## src/rtl/vfu_result_wb_arbiter_pkg.sv

```systemverilog
// Shared types and helpers for the per-lane functional-unit result write-back arbiter.
package vfu_result_wb_arbiter_pkg;

   // Default lane configuration.
   localparam int unsigned DefNrBanks   = 8;
   localparam int unsigned DefAddrWidth = 10;
   localparam int unsigned DefDataWidth = 64;
   localparam int unsigned DefIdWidth   = 3;

   // Result sources competing for the lane VRF write port.
   typedef enum logic {
      WbSrcAlu  = 1'b0,
      WbSrcMfpu = 1'b1
   } wb_src_e;

   // One pending result in the default configuration.
   typedef struct packed {
      logic [DefIdWidth-1:0]     id;
      logic [DefAddrWidth-1:0]   addr;
      logic [DefDataWidth-1:0]   wdata;
      logic [DefDataWidth/8-1:0] be;
   } wb_entry_t;

   // VRF bank addressed by a word address: its low log2(nr_banks) bits.
   function automatic int unsigned wb_bank(input logic [31:0] addr, input int unsigned nr_banks);
      return addr & (nr_banks - 1);
   endfunction

endpackage

```

## src/rtl/vfu_wb_buffer.sv

```systemverilog
// Single-entry holding buffer for one result source: accepts a request when empty
// or when its current entry is being written out in the same cycle.
module vfu_wb_buffer #(
   parameter type entry_t = logic
) (
   input  logic   clk_i,
   input  logic   rst_i,
   input  logic   req_i,
   input  entry_t entry_i,
   input  logic   sel_i,
   output logic   gnt_o,
   output logic   valid_o,
   output entry_t entry_o
);

   // Accept while empty, or while the held entry drains this cycle (no bubble).
   assign gnt_o = req_i & (~valid_o | sel_i);

   // Occupancy: fill on grant, empty when drained without a refill.
   always_ff @(posedge clk_i or posedge rst_i) begin
      // NOTE: sequential state uses non-blocking assignments so all flops update together.
      if (rst_i) begin
         valid_o <= 1'b0;
      end else if (gnt_o) begin
         valid_o <= 1'b1;
      end else if (sel_i) begin
         valid_o <= 1'b0;
      end
   end

   // Payload capture on grant.
   always_ff @(posedge clk_i) begin
      // NOTE: the payload has no reset; valid_o qualifies it, so reset only costs area here.
      if (gnt_o) begin
         entry_o <= entry_i;
      end
   end

endmodule

```

## src/rtl/vfu_result_wb_arbiter.sv

```systemverilog
// Per-lane result write-back arbiter: buffers ALU and MFPU results one deep each and
// round-robins them onto the single VRF write port, skipping buffers whose bank is busy.
// Optional stall/conflict counters are built when VFU_WB_ARB_PERF_CNT_EN is defined.
module vfu_result_wb_arbiter
   import vfu_result_wb_arbiter_pkg::*;
#(
   parameter int unsigned NrBanks   = DefNrBanks,
   parameter int unsigned AddrWidth = DefAddrWidth,
   parameter int unsigned DataWidth = DefDataWidth,
   parameter int unsigned IdWidth   = DefIdWidth
) (
   input  logic                   clk_i,
   input  logic                   rst_i,
   input  logic                   alu_result_req_i,
   input  logic [IdWidth-1:0]     alu_result_id_i,
   input  logic [AddrWidth-1:0]   alu_result_addr_i,
   input  logic [DataWidth-1:0]   alu_result_wdata_i,
   input  logic [DataWidth/8-1:0] alu_result_be_i,
   output logic                   alu_result_gnt_o,
   input  logic                   mfpu_result_req_i,
   input  logic [IdWidth-1:0]     mfpu_result_id_i,
   input  logic [AddrWidth-1:0]   mfpu_result_addr_i,
   input  logic [DataWidth-1:0]   mfpu_result_wdata_i,
   input  logic [DataWidth/8-1:0] mfpu_result_be_i,
   output logic                   mfpu_result_gnt_o,
   input  logic [NrBanks-1:0]     vrf_bank_busy_i,
   output logic                   vrf_we_o,
   output logic [AddrWidth-1:0]   vrf_addr_o,
   output logic [DataWidth-1:0]   vrf_wdata_o,
   output logic [DataWidth/8-1:0] vrf_be_o,
   output logic [IdWidth-1:0]     vrf_id_o
`ifdef VFU_WB_ARB_PERF_CNT_EN
   ,
   output logic [31:0]            alu_stall_cnt_o,
   output logic [31:0]            mfpu_stall_cnt_o,
   output logic [31:0]            bank_conflict_cnt_o
`endif
);

   localparam int unsigned BankBits = $clog2(NrBanks);

   typedef struct packed {
      logic [IdWidth-1:0]     id;
      logic [AddrWidth-1:0]   addr;
      logic [DataWidth-1:0]   wdata;
      logic [DataWidth/8-1:0] be;
   } entry_t;

   entry_t              alu_in, mfpu_in, alu_buf, mfpu_buf, out_q;
   logic                alu_valid, mfpu_valid;
   logic                alu_elig, mfpu_elig;
   logic                alu_sel, mfpu_sel;
   logic [BankBits-1:0] alu_bank, mfpu_bank;
   wb_src_e             rr_q;
   logic                we_q;

   assign alu_in  = '{id: alu_result_id_i, addr: alu_result_addr_i,
                      wdata: alu_result_wdata_i, be: alu_result_be_i};
   assign mfpu_in = '{id: mfpu_result_id_i, addr: mfpu_result_addr_i,
                      wdata: mfpu_result_wdata_i, be: mfpu_result_be_i};

   vfu_wb_buffer #(.entry_t(entry_t)) i_alu_buf (
      .clk_i   (clk_i),
      .rst_i   (rst_i),
      .req_i   (alu_result_req_i),
      .entry_i (alu_in),
      .sel_i   (alu_sel),
      .gnt_o   (alu_result_gnt_o),
      .valid_o (alu_valid),
      .entry_o (alu_buf)
   );

   vfu_wb_buffer #(.entry_t(entry_t)) i_mfpu_buf (
      .clk_i   (clk_i),
      .rst_i   (rst_i),
      .req_i   (mfpu_result_req_i),
      .entry_i (mfpu_in),
      .sel_i   (mfpu_sel),
      .gnt_o   (mfpu_result_gnt_o),
      .valid_o (mfpu_valid),
      .entry_o (mfpu_buf)
   );

   assign alu_bank  = BankBits'(wb_bank(32'(alu_buf.addr), NrBanks));
   assign mfpu_bank = BankBits'(wb_bank(32'(mfpu_buf.addr), NrBanks));
   assign alu_elig  = alu_valid & ~vrf_bank_busy_i[alu_bank];
   assign mfpu_elig = mfpu_valid & ~vrf_bank_busy_i[mfpu_bank];

   // Pick at most one eligible buffer; contention is broken by the round-robin pointer.
   always_comb begin
      // NOTE: every signal gets a default first so no path can infer a latch.
      alu_sel  = 1'b0;
      mfpu_sel = 1'b0;
      if (alu_elig && mfpu_elig) begin
         alu_sel  = (rr_q == WbSrcAlu);
         mfpu_sel = (rr_q == WbSrcMfpu);
      end else begin
         alu_sel  = alu_elig;
         mfpu_sel = mfpu_elig;
      end
   end

   // Round-robin pointer: hand priority to the loser after every contended pick.
   always_ff @(posedge clk_i or posedge rst_i) begin
      if (rst_i) begin
         rr_q <= WbSrcAlu;
      end else if (alu_elig && mfpu_elig) begin
         rr_q <= (rr_q == WbSrcAlu) ? WbSrcMfpu : WbSrcAlu;
      end
   end

   // Registered VRF write port; data holds its last value when no write is issued.
   always_ff @(posedge clk_i or posedge rst_i) begin
      if (rst_i) begin
         we_q  <= 1'b0;
         out_q <= '0;
      end else begin
         we_q <= alu_sel | mfpu_sel;
         if (alu_sel) begin
            out_q <= alu_buf;
         end else if (mfpu_sel) begin
            out_q <= mfpu_buf;
         end
      end
   end

   assign vrf_we_o    = we_q;
   assign vrf_addr_o  = out_q.addr;
   assign vrf_wdata_o = out_q.wdata;
   assign vrf_be_o    = out_q.be;
   assign vrf_id_o    = out_q.id;

`ifdef VFU_WB_ARB_PERF_CNT_EN
   logic alu_stall, mfpu_stall, bank_conflict;

   assign alu_stall     = alu_result_req_i & ~alu_result_gnt_o;
   assign mfpu_stall    = mfpu_result_req_i & ~mfpu_result_gnt_o;
   assign bank_conflict = (alu_valid & ~alu_elig) | (mfpu_valid & ~mfpu_elig);

   // Saturating event counters.
   always_ff @(posedge clk_i or posedge rst_i) begin
      if (rst_i) begin
         alu_stall_cnt_o     <= '0;
         mfpu_stall_cnt_o    <= '0;
         bank_conflict_cnt_o <= '0;
      end else begin
         if (alu_stall && (alu_stall_cnt_o != '1)) begin
            alu_stall_cnt_o <= alu_stall_cnt_o + 32'd1;
         end
         if (mfpu_stall && (mfpu_stall_cnt_o != '1)) begin
            mfpu_stall_cnt_o <= mfpu_stall_cnt_o + 32'd1;
         end
         if (bank_conflict && (bank_conflict_cnt_o != '1)) begin
            bank_conflict_cnt_o <= bank_conflict_cnt_o + 32'd1;
         end
      end
   end
`endif

endmodule

```

## config.mk

```make
export PLATFORM = ihp-sg13g2
export DESIGN_NAME = vfu_result_wb_arbiter
export DESIGN_NICKNAME = d
export VERILOG_FILES = /design/src/rtl/vfu_result_wb_arbiter_pkg.sv /design/src/rtl/vfu_wb_buffer.sv /design/src/rtl/vfu_result_wb_arbiter.sv
export SDC_FILE = /design/constraint.sdc
export NUM_CORES = 1
export LEC_CHECK = 0
export ABC_AREA = 0
export BUFFER_PORTS_ARGS = -buffer_cell sg13g2_buf_2
export CAP_MARGIN = 20
export CORE_UTILIZATION = 35
export DETAILED_ROUTE_END_ITERATION = 6
export PLACE_DENSITY_LB_ADDON = 0.1
export SLEW_MARGIN = 20
export SYNTH_ARGS = -nofsm -noshare
export SYNTH_HDL_FRONTEND = slang
export SYNTH_SLANG_ARGS = --single-unit
```

## constraint.sdc

```tcl
create_clock -name clk_i -period 3.4 [get_ports clk_i]
set_clock_uncertainty 0.05 [all_clocks]
set_input_delay 0.17 -clock clk_i [delete_from_list [all_inputs] [get_ports clk_i]]
set_output_delay 0.17 -clock clk_i [all_outputs]
set_load 0.1 [all_outputs]
```

# --- After elaboration in Yosys (flattened, before gate mapping) ---
# Index checks and enable logic that the tools add are counted.
op_classes:
  magnitude_cmp: 2
  muxes: 13
  bitwise: 12
  reduce_logical: 4
ops:
  columns: ["operator", "n"]
  rows:
  - ["$mux W85", 2]
  - ["$mux W1", 9]
  - ["$lt A3 B4 Y1 const B", 2]
  - ["$bmux W1 S3", 2]
  - ["$reduce_bool A2 Y1", 3]
  - ["$not A1 Y1", 5]
  - ["$and A1 B1 Y1", 4]
  - ["$or A1 B1 Y1", 3]
  - ["$logic_and A1 B1 Y1", 1]
word_totals:
  ff_bits: 259
  in_bits: 182
  elab_cells: 47

# --- Logic depth before layout (Yosys ltp) ---
# Gate-level depths: netlist of the first run.
logic_depth:
  depth_word: 9
  depth_mapped: 11

# --- Modules after synthesis ---
# From an unflattened synthesis of the first run, not the netlist that was laid out.
hier_totals:
  cells_unflattened: 890
  hier_area_um2: 20221.3
by_module_without_submodules:
  columns: ["mod", "n_inst", "cells_each", "area_per_inst_um2", "seq_area_each_um2"]
  rows:
  - ["vfu_wb_buffer", 2, 186, 5947.6, 4213.0]
  - ["vfu_result_wb_arbiter", 1, 518, 8326.1, 4262.0]

# --- Worst setup path after synthesis of the first run ---
# OpenSTA, ideal clock, no wires.
synth_timing:
  path_kind: "register to output"
  startpoint: "register i_alu_buf.entry_o[72] (netlist name)"
  endpoint: "output mfpu_result_gnt_o"
  t_arrival_ps: 1376
  required_time_ps: 3180
  slack_ps: 1804
  path_stages_with_launch: 11
  cell_sequence: "dfrbpq_1 > buf_8 > mux2_1 > a221oi_1 > buf_2 > a21oi_2 > o21ai_1 > buf_4 > buf_16 > buf_16 > inv_1"
synth_between:
  elab_chain_cells: 8
synth_rtl:
  columns: ["element", "line", "text"]
  rows:
  - ["start: declaration", "vfu_wb_buffer.sv:13", "output entry_t entry_o"]
  - ["start signal: assignment", "vfu_wb_buffer.sv:35", "entry_o <= entry_i;"]
  - ["$bmux W1 S3", "vfu_result_wb_arbiter.sv:86", "assign alu_elig = alu_valid & ~vrf_bank_busy_i[alu_bank];"]
  - ["$mux W1 (implied by the code)", "vfu_result_wb_arbiter.sv:86", null]
  - ["$not A1 Y1", "vfu_result_wb_arbiter.sv:86", null]
  - ["$and A1 B1 Y1", "vfu_result_wb_arbiter.sv:86", null]
  - ["$logic_and A1 B1 Y1", "vfu_result_wb_arbiter.sv:94", "if (alu_elig && mfpu_elig) begin"]
  - ["$mux W1", "vfu_result_wb_arbiter.sv:94", null]
  - ["$or A1 B1 Y1", "vfu_wb_buffer.sv:17", "assign gnt_o = req_i & (~valid_o | sel_i);"]
  - ["$and A1 B1 Y1", "vfu_wb_buffer.sv:17", null]
  - ["end: declaration", "vfu_result_wb_arbiter.sv:25", "output logic mfpu_result_gnt_o,"]
# Every way passes these cells. The select of a mux whose other input is x is not followed.

# --- Worst setup path in the final report of the first run ---
layout_timing:
  startpoint: "register i_alu_buf.entry_o[72] (netlist name)"
  endpoint: "output alu_result_gnt_o"
layout_between:
  elab_chain_cells: 8
layout_rtl:
  columns: ["element", "line", "text"]
  rows:
  - ["$bmux W1 S3 (*)", "vfu_result_wb_arbiter.sv:86", null]
  - ["$mux W1 (implied by the code) (*)", "vfu_result_wb_arbiter.sv:86", null]
  - ["$not A1 Y1 (*)", "vfu_result_wb_arbiter.sv:86", null]
  - ["$and A1 B1 Y1 (*)", "vfu_result_wb_arbiter.sv:86", null]
  - ["$logic_and A1 B1 Y1", "vfu_result_wb_arbiter.sv:94", null]
  - ["$mux W1 (*)", "vfu_result_wb_arbiter.sv:94", null]
  - ["$or A1 B1 Y1 (*)", "vfu_wb_buffer.sv:17", null]
  - ["$and A1 B1 Y1 (*)", "vfu_wb_buffer.sv:17", null]
  - ["end: declaration", "vfu_result_wb_arbiter.sv:19", "output logic alu_result_gnt_o,"]
# Every way passes the cells marked *; elsewhere a longest branch is shown, timed or not. The select of a mux whose other input is x is not followed.

==> results of run 1 <==
-- placed cells by master (no fill, tap or decap), types with 2 or more instances in the layout --
master	Yosys	final
buf_2	6	275
nand3b_1	2	2
nor2b_1	2	2
nand3_1	2	2
o21ai_1	3	3
tiehi	1	170
and2_1	3	3
nand2_1	2	2
dlygate4sd3_1	0	163
inv_1	175	175
mux4_1	2	2
nand2b_1	4	4
nor2_1	2	2
a221oi_1	86	86
buf_8	11	9
nor3_1	85	85
buf_16	16	41
dfrbpq_1	259	259
buf_1	14	93
mux2_1	174	174
-- flip-flops by register name, indices dropped and copies added, names as in the netlist --
signal,cells
vrf_be_o,8
i_mfpu_buf.valid_o,1
i_mfpu_buf.entry_o,85
rr_q,1
vrf_we_o,1
vrf_addr_o,10
vrf_wdata_o,64
i_alu_buf.valid_o,1
vrf_id_o,3
i_alu_buf.entry_o,85
-- cell usage after synthesis, types with 2 or more instances --
library cell  number
dfrbpq_1         259
inv_1            175
mux2_1           174
a221oi_1          86
nor3_1            85
buf_16            16
buf_4             15
buf_1             14
buf_8             11
buf_2              6
nand2b_1           4
and2_1             3
o21ai_1            3
mux4_1             2
nand2_1            2
nand3_1            2
nand3b_1           2
nor2_1             2
nor2b_1            2
-- cell type report --
| class | count | area share [%] |
|---|---|---|
| multi-input cells | 373 | 19.5 |
| tie cells | 170 | 4.36 |
| inverters | 175 | 3.36 |
| repair buffers | 532 | 20.6 |
| clock buffers | 50 | 7.32 |
| flip-flops and latches | 259 | 44.8 |
-- per-layer routing --
layer,GRT usage [%],vias to the layer above,wire length [um]
Metal1,-,4403,-
Metal2,16.9,3540,22400
Metal3,13.4,38,21600
Metal4,0.0448,0,365
Metal5,0,-,0
-- worst paths after layout --
check,cells after the start,end,slack (ns)
hold / removal,2,i_mfpu_buf.entry_o[11],0.03
max in group asynchronous,5,vrf_wdata_o[9],2.34
hold reg to reg,2,vrf_wdata_o[1],0.25
min in group asynchronous,3,vrf_wdata_o[50],0.29
setup / recovery,6,alu_result_gnt_o,0.93
setup reg to reg,7,i_alu_buf.entry_o[41],1.05
-- worst max-delay path: stages, from the launching register on --
cell and delay (ns):
dfrbpq_1 0.26, mux2_1 0.20, a221oi_1 0.31, nand3_1 0.15, o21ai_1 0.53, buf_1 0.25, buf_2 0.25
-- report_power, final --
group / total (W) / internal, W / switching [W]
Sequential: 0.00693 / 0.00639 / 0.000536
Combinational: 0.00574 / 0.00214 / 0.00360
Clock: 0.00289 / 0.00194 / 0.000955
Total: 0.0156 / 0.0105 / 0.00509
-- per-stage QoR --
stage / power (W) / util [%]
after global placement: 0.0126 / 40.9
after CTS: 0.0157 / 48.8
after global routing: 0.0163 / 49.1
after floorplan: 0.0119 / -
final: 0.0156 / 49.1
after detailed placement: 0.0127 / 40.9
-- kinds of logic after synthesis --
group,share of synthesized area (%)
simple gates,4.64
other cells,0.0354
xor+xnor,0.0707
mux,15.8
compound gates,6.34
flops,61.8
buf+inv,11.3
-- what timing repair did --
action / in CTS / in global routing
endpoints found under the hold margin: 151 / 12
gates resized for setup: 0 / 0
hold buffers: 151 / 12
==> reports/results.tsv, run 1 <==
metric	value	unit
status	completed	
total negative slack	0	ns
clock sinks	259	
DP Cell Count	1346	
WL/cell	28.5	um
IO buf count	269	
Critical Path AT	2.25	ns
critical path class	register to primary output	
#FFs+latches synth	259	
H-tree depth	3	
Syn Inst Count	870	
Final WS setup	0.929	ns
Sequential cell area	12700	um2
reg2reg start	i_alu_buf.entry_o[72]	
sequential cell area fraction in the yosys report	61.8	%
pwr/cell area	549	nW/um2
max-fanout violation count	0	
Final Instance Area	28300	um2
Peak Freq	405	MHz
Final Hold Viols	0	
Final HPWL DP	34200	um
FP Rows	63	
width of the die	277	um
worst-skew pair later-pin latency	0.30	ns
nets	1735	
maximum vdd drop	4.81	mV
critical path endpoint category	primary output	
CTS tree	done	
clock buffer count from CTS	42	
Max Fanout on Critical Path	8	
antenna violations before repair	0	
CTS root buf	buf_8	
Worst-path clk slew	0.03	ns
starting density of the core	35.6	%
largest net degree at the start of global routing	9	
P_leak	2060	nW
YS warnings	1	
number of DRC markers in iteration 0	275	
via count	7981	
Place WS	0.992	ns
Tapcells	0	
Ports	270	
die area	76800	um2
Worst-Margin Slew	0.642	ns
unrepaired setup endpoints after global routing	false	
Area Overhead vs Synth	37.9	%
main area contributors after synthesis	dfrbpq_1 62%, mux2_1 15%, a221oi_1 6.1%	
Cell Count, Final, Fillers Out	1559	
post-synth cell types	26	
Max-Cap Viols	0	
post-CTS setup buffers	0	
Final Wtd Congestion	0.530	
crit share post-route	72.7	%
Setup crit start kind	register	
Top FF cell, synth	dfrbpq_1	
die extent in y	277	um
Worst Setup SP	i_alu_buf.entry_o[72]	
clock tree buffer depth	3	
HP Class	input pin to register	
final setup fails	0	
Worst slew margin	74.4	%
Synth Cell Area	20500	um2
n_diodes	0	
vias in the first global route	9274	
# fillers	3223	
leading area contributor after synthesis	dfrbpq_1	
Vias per Instance	5.12	
DRT antenna net count	0	
Yosys top cell area share	61.8	%
area of the multi-input gates	5520	um2
Worst EP required	3.18	ns
Synth Area per Inst	23.6	um2
share of layout cells above drive strength 1	21.2	%
drt pass-1 iters	4	
Overflow after GRT	0	
GRT Resource Usage Total	7.52	%
first-pass GRT wire length	66000	um
placed cell area	23600	um2
# DRC	0	
DRT Wirelength	44400	um
fin. max-slew vios	0	
hold_ws	0.0268	ns
total core area	57600	um2
Final Critical Period	2.47	ns
min-delay src	mfpu_result_wdata_i[3]	
Note: power is estimated with default switching activity, not from simulation.
==> run 2, diff against run 1 <==
==> constraint.sdc (replaced) <==
create_clock -name clk_i -period 2.3 [get_ports clk_i]
set_clock_uncertainty 0.05 [all_clocks]
set_input_delay 0.115 -clock clk_i [delete_from_list [all_inputs] [get_ports clk_i]]
set_output_delay 0.115 -clock clk_i [all_outputs]
set_load 0.1 [all_outputs]
==> reports/results.tsv, run 2 (synthesis gave the netlist of run 1 again) <==
metric	value	unit	change
status	completed		
Max Fanout on Critical Path	7		-1
number of DRC markers in iteration 0	296		+7.6%
P_sw	0.00756	W	+49%
Worst slew margin	88.3	%	+14 points
total core area	57600	um2	unchanged
largest net degree at the start of global routing	9		unchanged
critical path class	register to primary output		
die area	76800	um2	unchanged
reg2reg start	i_mfpu_buf.entry_o[74]		
Worst Setup SP	i_mfpu_buf.entry_o[74]		
CTS root buf	buf_8		
die extent in y	277	um	unchanged
WL/cell	28.5	um	about the same
Worst EP required	2.13	ns	-1.05 ns
DRT antenna net count	0		unchanged
DP Cell Count	1352		+0.45%
Flop pwr share	44.0	%	-0.5 points
clock sinks	259		unchanged
max-fanout violation count	0		unchanged
nets	1752		+0.98%
worst-skew pair later-pin latency	0.30	ns	about the same
clock tree buffer depth	3		unchanged
crit share post-route	88.2	%	
Metal4 WL post-DR	213	um	-42%
R2R depth	8		+1
Setup crit end	alu_result_gnt_o		
Clock power frac	18.4	%	-0.2 points
via count	7978		-0.038%
n_diodes	0		unchanged
FP Rows	63		unchanged
DRT Metal2 WL	22900	um	+2.0%
CTS tree	done		
commonest cells after routing, fill and taps aside	284 x buf_2, 259 x dfrbpq_1, 175 x inv_1, 174 x mux2_1, 172 x dlygate4sd3_1		
P_leak	2040	nW	-0.75%
Setup crit start kind	register		
maximum vdd drop	18.5	mV	+280%
IO buf count	269		unchanged
Overflow after GRT	0		unchanged
antenna violations before repair	0		unchanged
Resized cells post-CTS	0		unchanged
combinational share of power	37.6	%	+0.7 points
flop2flop setup slack	0.39	ns	-0.66 ns
drt pass-1 iters	4		unchanged
Area Overhead vs Synth	39.6	%	
vias in the first global route	9150		-1.3%
pwr/cell area	810	nW/um2	+47%
first-pass GRT wire length	66700	um	+1.1%
Int Pwr	0.0156	W	+49%
Ports	270		unchanged
final setup fails	0		unchanged
Peak Freq	493	MHz	
Cell Count, Final, Fillers Out	1576		+1.1%
# fillers	3206		-0.53%
critical path endpoint category	primary output		
HP Class	register to register		
Final Hold Viols	0		unchanged
GRT Resource Usage Total	7.63	%	+0.10 points
Worst-Margin Slew	0.293	ns	-0.349 ns
fin. max-slew vios	0		unchanged
Metal3 WL	21800	um	+0.80%
R2R Path End	vrf_wdata_o[9]		
Pwr Total	0.0232	W	+49%
share of layout cells above drive strength 1	22.0	%	+0.79 points
Vias per Instance	5.06		-1.1%
width of the die	277	um	unchanged
most common cell after layout, fill and taps aside	buf_2		
DRT Wirelength	44900	um	+1.1%
unrepaired setup endpoints after global routing	false		
starting density of the core	35.6	%	unchanged
Worst-path clk slew	0.03	ns	about the same
total negative slack	0	ns	unchanged
Final Wtd Congestion	0.534		+0.87%
final core utilization	49.7	%	+0.59 points
Critical Path AT	1.86	ns	-0.39 ns
Final HPWL DP	34400	um	+0.62%
H-tree depth	3		unchanged
clock buffer count from CTS	42		unchanged
# DRC	0		unchanged
Final Critical Period	2.03	ns	
Tapcells	0		unchanged
Sw Share	32.6	%	-0.14 points
Max-Cap Viols	0		unchanged
hold_ws	0.244	ns	+0.217 ns
run 2: cell types whose count changed in the layout (fill, tap and decap cells not counted):
cell           before  now
buf_8               9   13
buf_2             275  284
buf_4               1    3
buf_16             41   42
dlygate4sd3_1     163  172
buf_1              93   85
run 2: critical path, cell delays in order (launching register included):
cell      delay, ns
dfrbpq_1       0.26
mux4_1         0.27
mux2_2         0.17
nor3_2         0.22
o21ai_1        0.14
buf_2          0.16
buf_1          0.20
buf_16         0.14
run 2: what timing repair did:
action	4_1_cts	5_1_grt
hold endpoints to repair	172	0
setup buffers	0	2
setup endpoints to repair	0	2
hold buffers	172	0
run 2: layout make-up:
class | instances | area, um2 | area share, %
sequential | 259 | 12700 | 44.3
inverter | 175 | 953 | 3.32
tie | 170 | 1230 | 4.31
timing repair buffer | 549 | 6190 | 21.6
multi-input combinational | 373 | 5520 | 19.3
clock buffer | 50 | 2070 | 7.23
run 2: worst min path at each step:
stage | startpoint | end | slack [ns] | cells after the start
floorplan | alu_result_req_i | i_alu_buf.valid_o | 0.16 | 1
global placement | vrf_wdata_o[19] | vrf_wdata_o[19] | 0.24 | 2
detailed placement | i_mfpu_buf.entry_o[11] | vrf_wdata_o[3] | 0.24 | 2
CTS | vrf_bank_busy_i[4] | vrf_addr_o[2] | 0.23 | 5
global route | i_mfpu_buf.entry_o[63] | vrf_wdata_o[55] | 0.26 | 2
finish | i_mfpu_buf.entry_o[21] | vrf_wdata_o[13] | 0.24 | 2
run 2: through the flow:
stage | cell area, um2 | setup WS [ns]
global placement | 23700 | 0.367
finish | 28700 | 0.270
CTS | 28600 | 0.140
floorplan | 21800 | 0.389
global route | 28700 | 0.0545
detailed placement | 23800 | 0.255
run 2: power by group through the flow:
stage	Sequential [W]	Combinational [W]	Clock, W
detailed placement	0.0103	0.00863	0
floorplan	0.0125	0.00514	0
finish	0.0102	0.00872	0.00427
global route	0.0104	0.00944	0.00451
global placement	0.0103	0.00856	0
CTS	0.0103	0.00883	0.00433
run 2: metal layers:
layer	share of wire (%)	track usage, %
Metal5	0.013	0
Metal2	51	17.2
Metal4	0.47	0
Metal3	49	13.6
==> run 3, diff against run 2 <==
--- a/config.mk
+++ b/config.mk
@@ -6,11 +6,13 @@
 export NUM_CORES = 1
 export LEC_CHECK = 0
 export ABC_AREA = 0
-export BUFFER_PORTS_ARGS = -buffer_cell sg13g2_buf_2
 export CAP_MARGIN = 20
+export CORE_MARGIN = 20
 export CORE_UTILIZATION = 35
 export DETAILED_ROUTE_END_ITERATION = 6
+export DONT_BUFFER_PORTS = 1
 export PLACE_DENSITY_LB_ADDON = 0.1
+export SKIP_LAST_GASP = 1
 export SLEW_MARGIN = 20
 export SYNTH_ARGS = -nofsm -noshare
 export SYNTH_HDL_FRONTEND = slang
==> reports/results.tsv, run 3 (synthesis gave the netlist of run 1 again) <==
metric	value	unit	change
status	completed		
WL/cell	33.2	um	+17%
P_leak	2170	nW	+6.1%
commonest cells after routing, fill and taps aside	259 x dfrbpq_1, 175 x inv_1, 174 x mux2_1, 172 x dlygate4sd3_1, 170 x tiehi		
clock tree buffer depth	3		unchanged
worst-skew pair later-pin latency	0.30	ns	about the same
number of DRC markers in iteration 0	260		-12%
CTS tree	done		
fin. max-slew vios	0		unchanged
Critical Path AT	1.92	ns	+0.06 ns
Max-Cap Viols	0		unchanged
most used cell, CP	buf_8		
GRT Resource Usage Total	7.22	%	-0.40 points
Clock power frac	18.7	%	+0.3 points
combinational share of power	24.6	%	-13 points
final setup fails	0		unchanged
Final Instance Area	26300	um2	-8.2%
slowest stage delay, CP	0.25	ns	-0.02 ns
clock buffer count from CTS	42		unchanged
die extent in y	282	um	+1.8%
Final Hold Viols	0		unchanged
via count	7089		-11%
Max Fanout on Critical Path	8		+1
critical path endpoint category	primary output		
antenna violations before repair	0		unchanged
pwr/cell area	864	nW/um2	+6.7%
crit share post-route	90.5	%	+2.3 points
vias in the first global route	8269		-9.6%
critical path class	register to primary output		
Vias per Instance	5.38		+6.3%
die area	79600	um2	+3.6%
maximum vdd drop	9.49	mV	-49%
slowest stage cell, crit path	dfrbpq_1		
drt pass-1 iters	4		unchanged
nets	1493		-15%
Ports	270		unchanged
IO buf count	0		-100%
placed cell area	21400	um2	-10%
width of the die	282	um	+1.8%
Overflow after GRT	0		unchanged
Setup crit start kind	register		
area of the multi-input gates	5520	um2	unchanged
first-pass GRT wire length	65000	um	-2.6%
HP Class	input pin to register		
largest net degree at the start of global routing	9		unchanged
Worst-Margin Slew	0.489	ns	+0.196 ns
P_sw	0.00747	W	-1.2%
Area Overhead vs Synth	28.1	%	
clock sinks	259		unchanged
Final Critical Period	2.08	ns	+0.0518 ns
unrepaired setup endpoints after global routing	false		
max-fanout violation count	0		unchanged
CP Cell Sequence	mux2_1 > a221oi_1 > a21oi_2 > o21ai_1 > buf_8 > buf_2 > buf_4 > inv_1 > buf_8		
# DRC	0		unchanged
Tapcells	0		unchanged
DRT Wirelength	43700	um	-2.6%
Peak Freq	480	MHz	-2.5%
# fillers	3277		+2.2%
Flop pwr share	56.7	%	+13 points
CTS root buf	buf_8		
Int Pwr	0.0153	W	-2.5%
Sequential cell area	12700	um2	unchanged
n_diodes	0		unchanged
H-tree depth	3		unchanged
total core area	57600	um2	unchanged
DRT antenna net count	0		unchanged
Sw Share	32.9	%	+0.28 points
Worst slew margin	80.5	%	-7.8 points
most common cell after layout, fill and taps aside	dfrbpq_1		
Worst EP required	2.13	ns	about the same
share of layout cells above drive strength 1	6.07	%	-16 points
Final Wtd Congestion	0.547		+2.3%
starting density of the core	35.6	%	unchanged
Worst-path clk slew	0.03	ns	about the same
total negative slack	0	ns	unchanged
Pwr Total	0.0227	W	-2.0%
Final HPWL DP	34200	um	-0.62%
FP Rows	63		unchanged
run 3: final timing paths:
path                                         from                      to  slack [ns]  depth (start not counted)
max                         i_alu_buf.entry_o[72]       mfpu_result_gnt_o        0.22                          9
min                             mfpu_result_req_i  i_mfpu_buf.entry_o[15]         0.1                          3
max reg2reg                 i_alu_buf.entry_o[72]         vrf_wdata_o[37]        0.35                          9
min reg2reg                i_mfpu_buf.entry_o[24]         vrf_wdata_o[16]        0.25                          2
max in group asynchronous                   rst_i             vrf_id_o[2]        1.42                          4
min in group asynchronous                   rst_i         vrf_wdata_o[42]        0.15                          1
run 3: final cells by class:
type | instances | area share [%]
Timing Repair Buffer | 290 | 14.6
Multi-Input combinational cell | 373 | 21.0
Inverter | 175 | 3.62
Clock buffer | 50 | 7.88
Tie cell | 170 | 4.69
Sequential cell | 259 | 48.3
run 3: critical path: cells and delay by family, from the launching register on:
kind	cells	cell delay [ns]
compound gates	3	0.52
buf+inv	5	0.63
flops	1	0.25
mux	1	0.21
run 3: power by group through the flow:
stage | clock (W) | sequential (W) | combinational [W]
final | 0.00426 | 0.0129 | 0.00558
after floorplan | 0 | 0.0125 | 0.00514
after CTS | 0.00433 | 0.0130 | 0.00565
after detailed placement | 0 | 0.0130 | 0.00542
after global routing | 0.00449 | 0.0131 | 0.00627
after global placement | 0 | 0.0130 | 0.00537
run 3: through the flow:
stage | utilization [%] | setup slack [ns] | hold WS, ns | instances
floorplan | - | 0.389 | 0.162 | 1039
global placement | 37.1 | 0.312 | 0.178 | 1091
detailed placement | 37.1 | 0.285 | 0.176 | 1091
CTS | 45.6 | 0.0396 | 0.0684 | 1315
global route | 45.6 | 0.0122 | 0.0910 | 1317
finish | 45.6 | 0.218 | 0.0974 | 1317
run 3: timing repair:
action / CTS / global route
setup buffers: 2 / 2
setup endpoints to repair: 1 / 2
resized for setup: 0 / 4
pin swaps: 1 / 1
hold buffers: 172 / 0
endpoints found under the hold margin: 172 / 0
run 3: layer usage:
layer   track usage [%]  routed length [um]
Metal5                0                   0
Metal4                0                  24
Metal3             12.7               21200
Metal2             16.6               22500
